===== config.mk =====
export PLATFORM = ihp-sg13g2
export DESIGN_NAME = mem_stage_bytelane
export DESIGN_NICKNAME = d
export VERILOG_FILES = /design/src/rtl/mem_stage_bytelane_pkg.sv /design/src/rtl/mem_stage_bytelane_dmem.sv /design/src/rtl/mem_stage_bytelane.sv
export SDC_FILE = /design/constraint.sdc
export NUM_CORES = 1
export LEC_CHECK = 0
export BUFFER_PORTS_ARGS = -buffer_cell sg13g2_buf_1
export CAP_MARGIN = 20
export CORE_MARGIN = 20
export CORE_UTILIZATION = 45
export DETAILED_ROUTE_END_ITERATION = 12
export MAX_ROUTING_LAYER = Metal4
export PLACE_DENSITY = 0.62
export SYNTH_ARGS = -nofsm -noshare
export SYNTH_HDL_FRONTEND = slang
export SYNTH_SLANG_ARGS = --single-unit

===== constraint.sdc =====
create_clock -name clk -period 3.41 [get_ports clk]
set_input_delay 0.341 -clock clk [delete_from_list [all_inputs] [get_ports clk]]
set_output_delay 0.341 -clock clk [all_outputs]
set_load 0.01 [all_outputs]

===== src/rtl/mem_stage_bytelane_pkg.sv =====
// Shared definitions for the byte-lane memory stage: size encodings and the
// lane mask / extract / alignment helpers, all expressed on a 64-bit maximum datapath.
package mem_stage_pkg;

  localparam logic [1:0] SZ_BYTE  = 2'd0;
  localparam logic [1:0] SZ_HALF  = 2'd1;
  localparam logic [1:0] SZ_WORD  = 2'd2;
  localparam logic [1:0] SZ_DWORD = 2'd3;

  function automatic logic [7:0] byte_mask(input logic [1:0] size, input logic [2:0] addr_lo);
    logic [7:0] m;
    case (size)
      SZ_BYTE:  m = 8'h01 << addr_lo;
      SZ_HALF:  m = 8'h03 << addr_lo;
      SZ_WORD:  m = 8'h0F << addr_lo;
      SZ_DWORD: m = 8'hFF;
      default:  m = 8'h00;
    endcase
    return m;
  endfunction

  function automatic logic is_misaligned(input logic [1:0] size, input logic [2:0] addr_lo,
                                         input int data_w);
    logic bad;
    case (size)
      SZ_BYTE:  bad = 1'b0;
      SZ_HALF:  bad = addr_lo[0];
      SZ_WORD:  bad = (addr_lo[1:0] != 2'b00);
      SZ_DWORD: bad = (data_w != 64) || (addr_lo != 3'b000);
      default:  bad = 1'b1;
    endcase
    return bad;
  endfunction

  // Shift the addressed lanes down to bit 0, then sign- or zero-extend to 64 bits.
  function automatic logic [63:0] lane_extract(input logic [63:0] word, input logic [1:0] size,
                                               input logic [2:0] addr_lo, input logic load_unsigned);
    logic [63:0] sh;
    logic [63:0] r;
    sh = word >> {addr_lo, 3'b000};
    case (size)
      SZ_BYTE:  r = load_unsigned ? {56'd0, sh[7:0]}  : {{56{sh[7]}},  sh[7:0]};
      SZ_HALF:  r = load_unsigned ? {48'd0, sh[15:0]} : {{48{sh[15]}}, sh[15:0]};
      SZ_WORD:  r = load_unsigned ? {32'd0, sh[31:0]} : {{32{sh[31]}}, sh[31:0]};
      SZ_DWORD: r = sh;
      default:  r = 64'd0;
    endcase
    return r;
  endfunction

  function automatic logic [63:0] store_replicate(input logic [63:0] data, input logic [1:0] size);
    logic [63:0] r;
    case (size)
      SZ_BYTE:  r = {8{data[7:0]}};
      SZ_HALF:  r = {4{data[15:0]}};
      SZ_WORD:  r = {2{data[31:0]}};
      SZ_DWORD: r = data;
      default:  r = 64'd0;
    endcase
    return r;
  endfunction

endpackage


===== src/rtl/mem_stage_bytelane_dmem.sv =====
// Byte-lane data memory: combinational read, byte-enabled synchronous write.
// Contents are never reset; writes are simply blocked while reset is held.
module byte_lane_dmem
  import mem_stage_pkg::*;
#(
  parameter int DATA_W = 32,
  parameter int DEPTH  = 32
) (
  input  logic                     clk,
  input  logic                     rst,
  input  logic                     i_we,
  input  logic [$clog2(DEPTH)-1:0] i_addr,
  input  logic [DATA_W/8-1:0]      i_be,
  input  logic [DATA_W-1:0]        i_wdata,
  output logic [DATA_W-1:0]        o_rdata
);

  localparam int LANES = DATA_W / 8;

  logic [DATA_W-1:0] r_mem [DEPTH];

  assign o_rdata = r_mem[i_addr];

  // Byte-enabled write port, gated by reset level at the edge.
  always_ff @(posedge clk) begin
    if (!rst && i_we) begin
      for (int l = 0; l < LANES; l++) begin
        if (i_be[l]) begin
          r_mem[i_addr][l*8 +: 8] <= i_wdata[l*8 +: 8];
        end
      end
    end
  end

endmodule


===== src/rtl/mem_stage_bytelane.sv =====
// MIPS-style memory stage with sub-word loads/stores, lw->sw forwarding,
// misalignment flagging, stall/bubble handling and the MEM/WB register.
module mem_stage_bytelane
  import mem_stage_pkg::*;
#(
  parameter int DATA_W = 32,
  parameter int DEPTH  = 32,
  parameter int REG_AW = 5
) (
  input  logic              clk,
  input  logic              rst,
  input  logic              i_in_valid,
  input  logic              i_stall,
  input  logic [DATA_W-1:0] i_alu_result,
  input  logic [DATA_W-1:0] i_store_data,
  input  logic [REG_AW-1:0] i_store_src,
  input  logic [REG_AW-1:0] i_dest_reg,
  input  logic              i_reg_write,
  input  logic              i_mem_to_reg,
  input  logic              i_mem_read,
  input  logic              i_mem_write,
  input  logic [1:0]        i_size,
  input  logic              i_load_unsigned,
  output logic              o_wb_valid,
  output logic              o_wb_reg_write,
  output logic              o_wb_mem_to_reg,
  output logic              o_wb_misalign,
  output logic [REG_AW-1:0] o_wb_dest_reg,
  output logic [DATA_W-1:0] o_wb_alu_result,
  output logic [DATA_W-1:0] o_wb_load_data
);

  localparam int LANES = DATA_W / 8;
  localparam int BL    = $clog2(LANES);
  localparam int AW    = $clog2(DEPTH);

  logic              r_wb_valid;
  logic              r_wb_reg_write;
  logic              r_wb_mem_to_reg;
  logic              r_wb_misalign;
  logic [REG_AW-1:0] r_wb_dest_reg;
  logic [DATA_W-1:0] r_wb_alu_result;
  logic [DATA_W-1:0] r_wb_load_data;

  logic [AW-1:0]     w_word_idx;
  logic [2:0]        w_addr_lo;
  logic              w_active;
  logic              w_mem_op;
  logic              w_misalign;
  logic              w_fwd;
  logic              w_we;
  logic [7:0]        w_mask8;
  logic [63:0]       w_store64;
  logic [63:0]       w_rep64;
  logic [63:0]       w_rdata64;
  logic [63:0]       w_ext64;
  logic [DATA_W-1:0] w_store_data;
  logic [DATA_W-1:0] w_rdata;
  logic [DATA_W-1:0] w_load_data;

  assign w_word_idx = i_alu_result[AW+BL-1:BL];
  assign w_active   = i_in_valid & ~i_stall;
  assign w_mem_op   = i_mem_read | i_mem_write;

  // Low address bits widened to the 64-bit helper domain.
  always_comb begin
    w_addr_lo         = 3'b000;
    w_addr_lo[BL-1:0] = i_alu_result[BL-1:0];
  end

  assign w_misalign = w_mem_op & is_misaligned(i_size, w_addr_lo, DATA_W);

  // Forward from the MEM/WB entry (held during a stall) into the current store.
  assign w_fwd = i_in_valid & i_mem_write & r_wb_valid & r_wb_mem_to_reg & r_wb_reg_write
               & (r_wb_dest_reg == i_store_src) & (i_store_src != {REG_AW{1'b0}});

  assign w_store_data = w_fwd ? r_wb_load_data : i_store_data;
  assign w_we         = w_active & i_mem_write & ~w_misalign;
  assign w_mask8      = byte_mask(i_size, w_addr_lo);

  // Widen store data and read data into the 64-bit helper domain.
  always_comb begin
    w_store64               = 64'd0;
    w_store64[DATA_W-1:0]   = w_store_data;
    w_rdata64               = 64'd0;
    w_rdata64[DATA_W-1:0]   = w_rdata;
  end

  assign w_rep64 = store_replicate(w_store64, i_size);
  assign w_ext64 = lane_extract(w_rdata64, i_size, w_addr_lo, i_load_unsigned);

  // Only a well-aligned read returns data; everything else loads zero.
  always_comb begin
    if (i_mem_read && !w_misalign) begin
      w_load_data = w_ext64[DATA_W-1:0];
    end else begin
      w_load_data = {DATA_W{1'b0}};
    end
  end

  byte_lane_dmem #(
    .DATA_W (DATA_W),
    .DEPTH  (DEPTH)
  ) u_dmem (
    .clk     (clk),
    .rst     (rst),
    .i_we    (w_we),
    .i_addr  (w_word_idx),
    .i_be    (w_mask8[LANES-1:0]),
    .i_wdata (w_rep64[DATA_W-1:0]),
    .o_rdata (w_rdata)
  );

  // MEM/WB register: capture on an active slot, clear on a bubble, hold on a stall.
  always_ff @(posedge clk or posedge rst) begin
    if (rst) begin
      r_wb_valid      <= 1'b0;
      r_wb_reg_write  <= 1'b0;
      r_wb_mem_to_reg <= 1'b0;
      r_wb_misalign   <= 1'b0;
      r_wb_dest_reg   <= {REG_AW{1'b0}};
      r_wb_alu_result <= {DATA_W{1'b0}};
      r_wb_load_data  <= {DATA_W{1'b0}};
    end else if (w_active) begin
      r_wb_valid      <= 1'b1;
      r_wb_reg_write  <= i_reg_write & ~w_misalign;
      r_wb_mem_to_reg <= i_mem_to_reg;
      r_wb_misalign   <= w_misalign;
      r_wb_dest_reg   <= i_dest_reg;
      r_wb_alu_result <= i_alu_result;
      r_wb_load_data  <= w_load_data;
    end else if (!i_stall) begin
      r_wb_valid      <= 1'b0;
      r_wb_reg_write  <= 1'b0;
      r_wb_mem_to_reg <= 1'b0;
      r_wb_misalign   <= 1'b0;
      r_wb_dest_reg   <= {REG_AW{1'b0}};
      r_wb_alu_result <= {DATA_W{1'b0}};
      r_wb_load_data  <= {DATA_W{1'b0}};
    end else begin
      r_wb_valid      <= r_wb_valid;
      r_wb_reg_write  <= r_wb_reg_write;
      r_wb_mem_to_reg <= r_wb_mem_to_reg;
      r_wb_misalign   <= r_wb_misalign;
      r_wb_dest_reg   <= r_wb_dest_reg;
      r_wb_alu_result <= r_wb_alu_result;
      r_wb_load_data  <= r_wb_load_data;
    end
  end

  assign o_wb_valid      = r_wb_valid;
  assign o_wb_reg_write  = r_wb_reg_write;
  assign o_wb_mem_to_reg = r_wb_mem_to_reg;
  assign o_wb_misalign   = r_wb_misalign;
  assign o_wb_dest_reg   = r_wb_dest_reg;
  assign o_wb_alu_result = r_wb_alu_result;
  assign o_wb_load_data  = r_wb_load_data;

endmodule


==> out/qor.yml, run 1 <==
multi_input_comb_area_um2: 37800
crit_arrival_ns: 3.13
drc_errors: 0
setup_viol: 0
instances_no_fill: 6324
yosys.area.top_type: "dfrbpq_1"
io_buffers: 157
syn_area_um2: 99490
regMostFlops: "u_dmem.r_mem"
fin_ws_ns: 0.5664
timing_worst_setup_path_type: "flip-flop to flip-flop"
min_period_ns: 2.844
cts_tree: "done"
synth_compound_area_frac: 0.06309
rsz0062_at_grt: "false"
setup-tns-final_ns: 0
synthMuxAreaShare: 0.1983
nets: 6397
ys_seq_elements: 1097
postLayoutCoreUtil: 0.5272
drive_gt1_frac: 0.05283
rr_startpoint: "o_wb_mem_to_reg$_DFFE_PP0P_"
yosys.area_share.simple: 0.1180
synthXorXnorAreaFrac: 0.0005836
gp_congestion: 0.6471
endpoint_kind: "flip-flop"
fp.dieW_um: 510.2
syn_avg_cell_area_um2: 20.83
synth_most_common_cell: "dfrbpq_1"
largest_reg_flops: 1024
min_path_cells: 3
power_mw: 31.82
initial_core_util: 0.4554
violations: "max-fanout violations"
core_um2: 218500
nFillCells: 11680
nWellTaps: 0
synth_commonest_cells: "dfrbpq_1, mux2_1, nand2_1"
vias: 39800
row_count: 123
clock_sinks: 1097
crit_fanout: 8
first_pass_iters: 7
viasPerCell: 6.293
yosys_warnings: 1
fin_skew_ns: 0.01669
report.final.slew_viol_count: 0
clock_path_buffers: 4
status: "finished, violations left"
startpoint_type: "flip-flop"
syn_to_final_growth_pct: 15.77
post-route-period-util: 0.8339
hold_path_end: "o_wb_dest_reg[1]$_DFFE_PP0P_"
chipHeight_um: 510.2
rrSetupSlack_ns: 0.57
finalHoldViolCount: 0
htree_levels: 5
worstHoldStart: "i_dest_reg[1]"
syn_inst: 4776
hold_class: "input port to flip-flop"
grt_usage: 0.1540
hpwl_mm: 180.0
cts_resized: 0
worst_pin_slew_ns: 0.8145
clock_latency_ns: 0.43
drv_fanout: 1
drv_cap: 0
p_leak_nw: 7182
ys_top_cells_by_area: "dfrbpq_1, mux2_1, nand2_1"
ir_worst_vdd_mv: 12.59
route.final.wire_length_mm: 230.6
seqCellArea_um2: 53740
path_clk_slew_ns: 0.02
placedCellCount: 6106
ff2ff_path_depth: 11
ys_types: 37
ctsRootBufferMaster: "buf_16"
grt_overflow: 0
ys.flop_type: "dfrbpq_1"
yosysSeqAreaShare: 0.5402
grt_pass1_wl_mm: 329.1
grt_max_degree: 17
dp_slack_ns: 0.3875
relSlewSlack: 0.6752
dr.first_iter.drc_count: 2375
io_pins: 158
die_area_um2: 260300
ant_nets: 0
fmax_mhz: 351.7
antenna_found_initial: 2
power_density_nw_per_um2: 276.3
synth_comb_area_leader: "multiplexers"
synth.top_cell.area_share: 0.5402
worst_ep_required_time_ns: 3.70
post_drt_wl_per_cell_um: 36.46
grt_pass1_vias: 40460
rr_endpoint: "u_dmem.r_mem[31][26]$_DFFE_PP_"
cts_buffers: 187
worst max-delay path by stage:
stage / endpoint / startpoint / cells after the start
6_report: u_dmem.r_mem[31][26]$_DFFE_PP_ / o_wb_mem_to_reg$_DFFE_PP0P_ / 11
3_5_place_dp: u_dmem.r_mem[14][26]$_DFFE_PP_ / i_in_valid / 12
2_1_floorplan: u_dmem.r_mem[1][16]$_DFFE_PP_ / rst / 9
5_1_grt: u_dmem.r_mem[15][26]$_DFFE_PP_ / o_wb_mem_to_reg$_DFFE_PP0P_ / 11
3_3_place_gp: o_wb_load_data[28]$_DFFE_PP0P_ / i_alu_result[4] / 11
4_1_cts: u_dmem.r_mem[14][26]$_DFFE_PP_ / o_wb_mem_to_reg$_DFFE_PP0P_ / 11
per-stage QoR:
| step | hold slack, ns | instance area (µm²) |
|---|---|---|
| 3_3_place_gp | 0.2705 | 105900 |
| 6_report | 0.1102 | 115200 |
| 5_1_grt | 0.001246 | 115200 |
| 3_5_place_dp | 0.2753 | 105900 |
| 4_1_cts | 0.001110 | 115000 |
| 2_1_floorplan | 0.2620 | 106900 |
what timing repair did:
action                    in CTS  in global routing
hold buffers                   9                  8
setup buffers                  0                  0
hold endpoints to repair       9                  8
layout by cell type (no fill, tap or decap), drive strengths merged:
cell	count
a21o	10
a21oi	94
a221oi	6
a22oi	65
and2	20
and3	1
and4	2
antennanp	2
buf	1060
dfrbpq	1097
dlygate4sd3	17
inv	54
mux2	953
mux4	64
nand2	634
nand2b	17
nand3	377
nand3b	5
nand4	103
nor2	115
nor2b	40
nor3	22
nor4	26
o21ai	496
or2	11
or3	3
or4	2
tiehi	1024
xnor2	2
xor2	2
cells by family (layout without fill, tap and decap cells):
kind of cell | Yosys count | count (layout)
xor gates and xnor gates | 4 | 4
muxes | 1017 | 1017
AOI/OAI and AO/OA | 671 | 671
and+or+nand+nor | 1378 | 1378
buffers and inverters | 608 | 1131
other | 1 | 1026
DFF | 1097 | 1097
routing by layer:
| layer | global-route usage | wire length, µm | share of wire | vias to the layer above |
|---|---|---|---|---|
| Metal1 | - | - | - | 19650 |
| Metal2 | 0.2639 | 115300 | 0.50 | 18930 |
| Metal3 | 0.1838 | 103700 | 0.45 | 1215 |
| Metal4 | 0.007127 | 11590 | 0.050 | 0 |
| Metal5 | - | 0 | 0 | - |
area by class of cell:
class | count | area share
tie cells | 1024 | 0.06452
multi-input cells | 3070 | 0.3282
diodes | 2 | 0.00009451
clock inverters | 1 | 0.00004726
repair buffers | 879 | 0.06011
clock buffers | 198 | 0.07797
inverters | 53 | 0.002505
flip-flops and latches | 1097 | 0.4666
critical path, stage by stage, from the launching register on:
cell and delay, ns:
dfrbpq_1 0.22, nand4_1 0.14, nor4_1 0.17, nand4_1 0.44, buf_1 0.26, buf_1 0.18, mux2_1 0.15, mux2_1 0.12
a21oi_1 0.47, buf_2 0.22, buf_1 0.22, o21ai_1 0.11
report_power, final:
part / switching (mW) / total [mW] / internal [mW]
Combinational: 0.863 / 1.36 / 0.499
Sequential: 0.0889 / 17.9 / 17.8
Clock: 4.14 / 12.6 / 8.45
(Power assumes the default switching activity.)
==> run 2: changes to the inputs <==
Clock period 3.41 ns to 2.85 ns, I/O delays scaled along.
==> run 2 against run 1 <==
Clock-buffer cell count unchanged. Fmax increased by 13%. Clock skew decreased by 0.0015 ns. Worst setup slack got worse by 0.23 ns. Sequential cell count unchanged. Via count about the same. First-iteration DRC count decreased by 5.2%. The flow still finishes with violations (max-fanout violations). Utilization increased by 0.61 points. Largest cell class unchanged.
==> out/qor.yml, run 2 (synthesis gave the netlist of run 1 again) <==
status: "finished, violations left"
violations: "max-fanout violations"
critical_path_buf_inv_count: 4
viasPerCell: 6.190
cts_resized: 0
fmax_mhz: 397.8
hold_buffers: 32
drv_fanout: 1
report.final.slew_viol_count: 0
worst_ep_required_time_ns: 3.14
gp_congestion: 0.6286
ir_worst_vdd_mv: 9.483
antenna_found_initial: 3
worst_pin_slew_ns: 0.6978
post-route-cell-area_um2: 116500
layout_common_cells: "dfrbpq_1, tiehi, mux2_1, buf_1, nand2_1"
placed_area_um2: 107000
core_um2: 218500
grt_pass1_wl_mm: 330.7
cts_buffers: 187
clock_latency_ns: 0.42
ctsRootBufferMaster: "buf_16"
whs_ns: 0.1396
crit_fanout: 8
endpoint_kind: "flip-flop"
nWellTaps: 0
fp.dieW_um: 510.2
io_buffers: 157
grt_max_degree: 17
final_common_cell: "dfrbpq_1"
crit_chain: "nand4_1 > nor4_1 > nand4_1 > buf_2 > buf_1 > buf_1 > mux2_1 > mux2_1 > a21oi_1 > buf_2 > o21ai_1"
regMostFlops: "u_dmem.r_mem"
io_pins: 158
path_clk_slew_ns: 0.02
grt_usage: 0.1541
chipHeight_um: 510.2
relSlewSlack: 0.7217
grt_overflow: 0
worst_path_largest_cell_delay_ns: 0.52
clock_path_buffers: 4
post_drt_wl_per_cell_um: 35.63
htree_levels: 5
rsz0062_at_grt: "false"
setup_viol: 0
dp_slack_ns: 0.1532
nFillCells: 11620
hpwl_mm: 179.5
nets: 6502
drv_cap: 0
fin_ws_ns: 0.3363
finalHoldViolCount: 0
min_period_ns: 2.514
drive_gt1_frac: 0.06473
drc_errors: 0
instances_no_fill: 6430
initial_core_util: 0.4554
cts_setup_buffers: 0
fin_skew_ns: 0.01523
placedCellCount: 6196
power_mw: 38.08
syn_to_final_growth_pct: 17.10
setup-tns-final_ns: 0
timing_worst_setup_path_type: "flip-flop to flip-flop"
vias: 39800
crit_family: "buffers and inverters"
postLayoutCoreUtil: 0.5333
startpoint_type: "flip-flop"
route.final.wire_length_mm: 229.1
dr.first_iter.drc_count: 2251
die_area_um2: 260300
ant_nets: 0
row_count: 123
post-route-period-util: 0.8820
cts_tree: "done"
largest_reg_flops: 1024
clock_sinks: 1097
power_density_nw_per_um2: 326.9
grt_pass1_vias: 41120
crit_arrival_ns: 2.80
p_leak_nw: 7118
slowest_stage: "a21oi_1"
first_pass_iters: 5
hold_class: "input port to flip-flop"
==> run 2: changes by cell type in the layout (fill, tap and decap cells not counted) <==
| cell | delta |
|---|---|
| buf_2 | +52 |
| buf_1 | +8 |
| antennanp | +1 |
| buf_4 | +18 |
| buf_8 | +12 |
| dlygate4sd3_1 | +15 |
==> run 2: power by group <==
group	switching (mW)	internal, mW	total, mW
Clock	4.93	10.1	15.0
Combinational	1.04	0.635	1.68
Sequential	0.104	21.3	21.4
Total	6.07	32.0	38.1
==> run 2: metal layers <==
metal / GRT usage / wire length (µm) / share of wire / up-vias
Metal2: 0.2650 / 115600 / 0.50 / 18840
Metal5: - / 0 / 0 / -
Metal1: - / - / - / 19880
Metal3: 0.1834 / 102800 / 0.45 / 1076
Metal4: 0.007143 / 10720 / 0.047 / 0
==> run 2: final cells by class <==
type	count	area, µm²	area share
Clock buffer	198	8981	0.07709
Inverter	53	288.5	0.002476
Tie cell	1024	7432	0.06379
Antenna cell	3	16.33	0.0001402
Timing Repair Buffer	984	8243	0.07075
Multi-Input combinational cell	3070	37800	0.3245
Clock inverter	1	5.443	0.00004672
Sequential cell	1097	53740	0.4613
==> run 2: path summary, 6_finish.rpt <==
check	startpoint	to	slack (ns)	cells after the start
min	i_in_valid	o_wb_misalign$_DFFE_PP0P_	0.14	3
max in group asynchronous	rst	o_wb_load_data[6]$_DFFE_PP0P_	1.78	5
max reg2reg	o_wb_mem_to_reg$_DFFE_PP0P_	u_dmem.r_mem[12][29]$_DFFE_PP_	0.34	11
min in group asynchronous	rst	o_wb_dest_reg[3]$_DFFE_PP0P_	0.24	2
min reg2reg	u_dmem.r_mem[24][1]$_DFFE_PP_	u_dmem.r_mem[24][1]$_DFFE_PP_	0.28	2
max	o_wb_mem_to_reg$_DFFE_PP0P_	u_dmem.r_mem[12][29]$_DFFE_PP_	0.34	11
==> run 2: worst reg2reg max path: stages, from the launching register on <==
cell	delay [ns]
dfrbpq_1	0.21
nand4_1	0.13
nor4_1	0.18
nand4_1	0.17
buf_2	0.16
buf_1	0.16
buf_1	0.14
mux2_1	0.19
mux2_1	0.14
a21oi_1	0.52
buf_2	0.30
o21ai_1	0.09
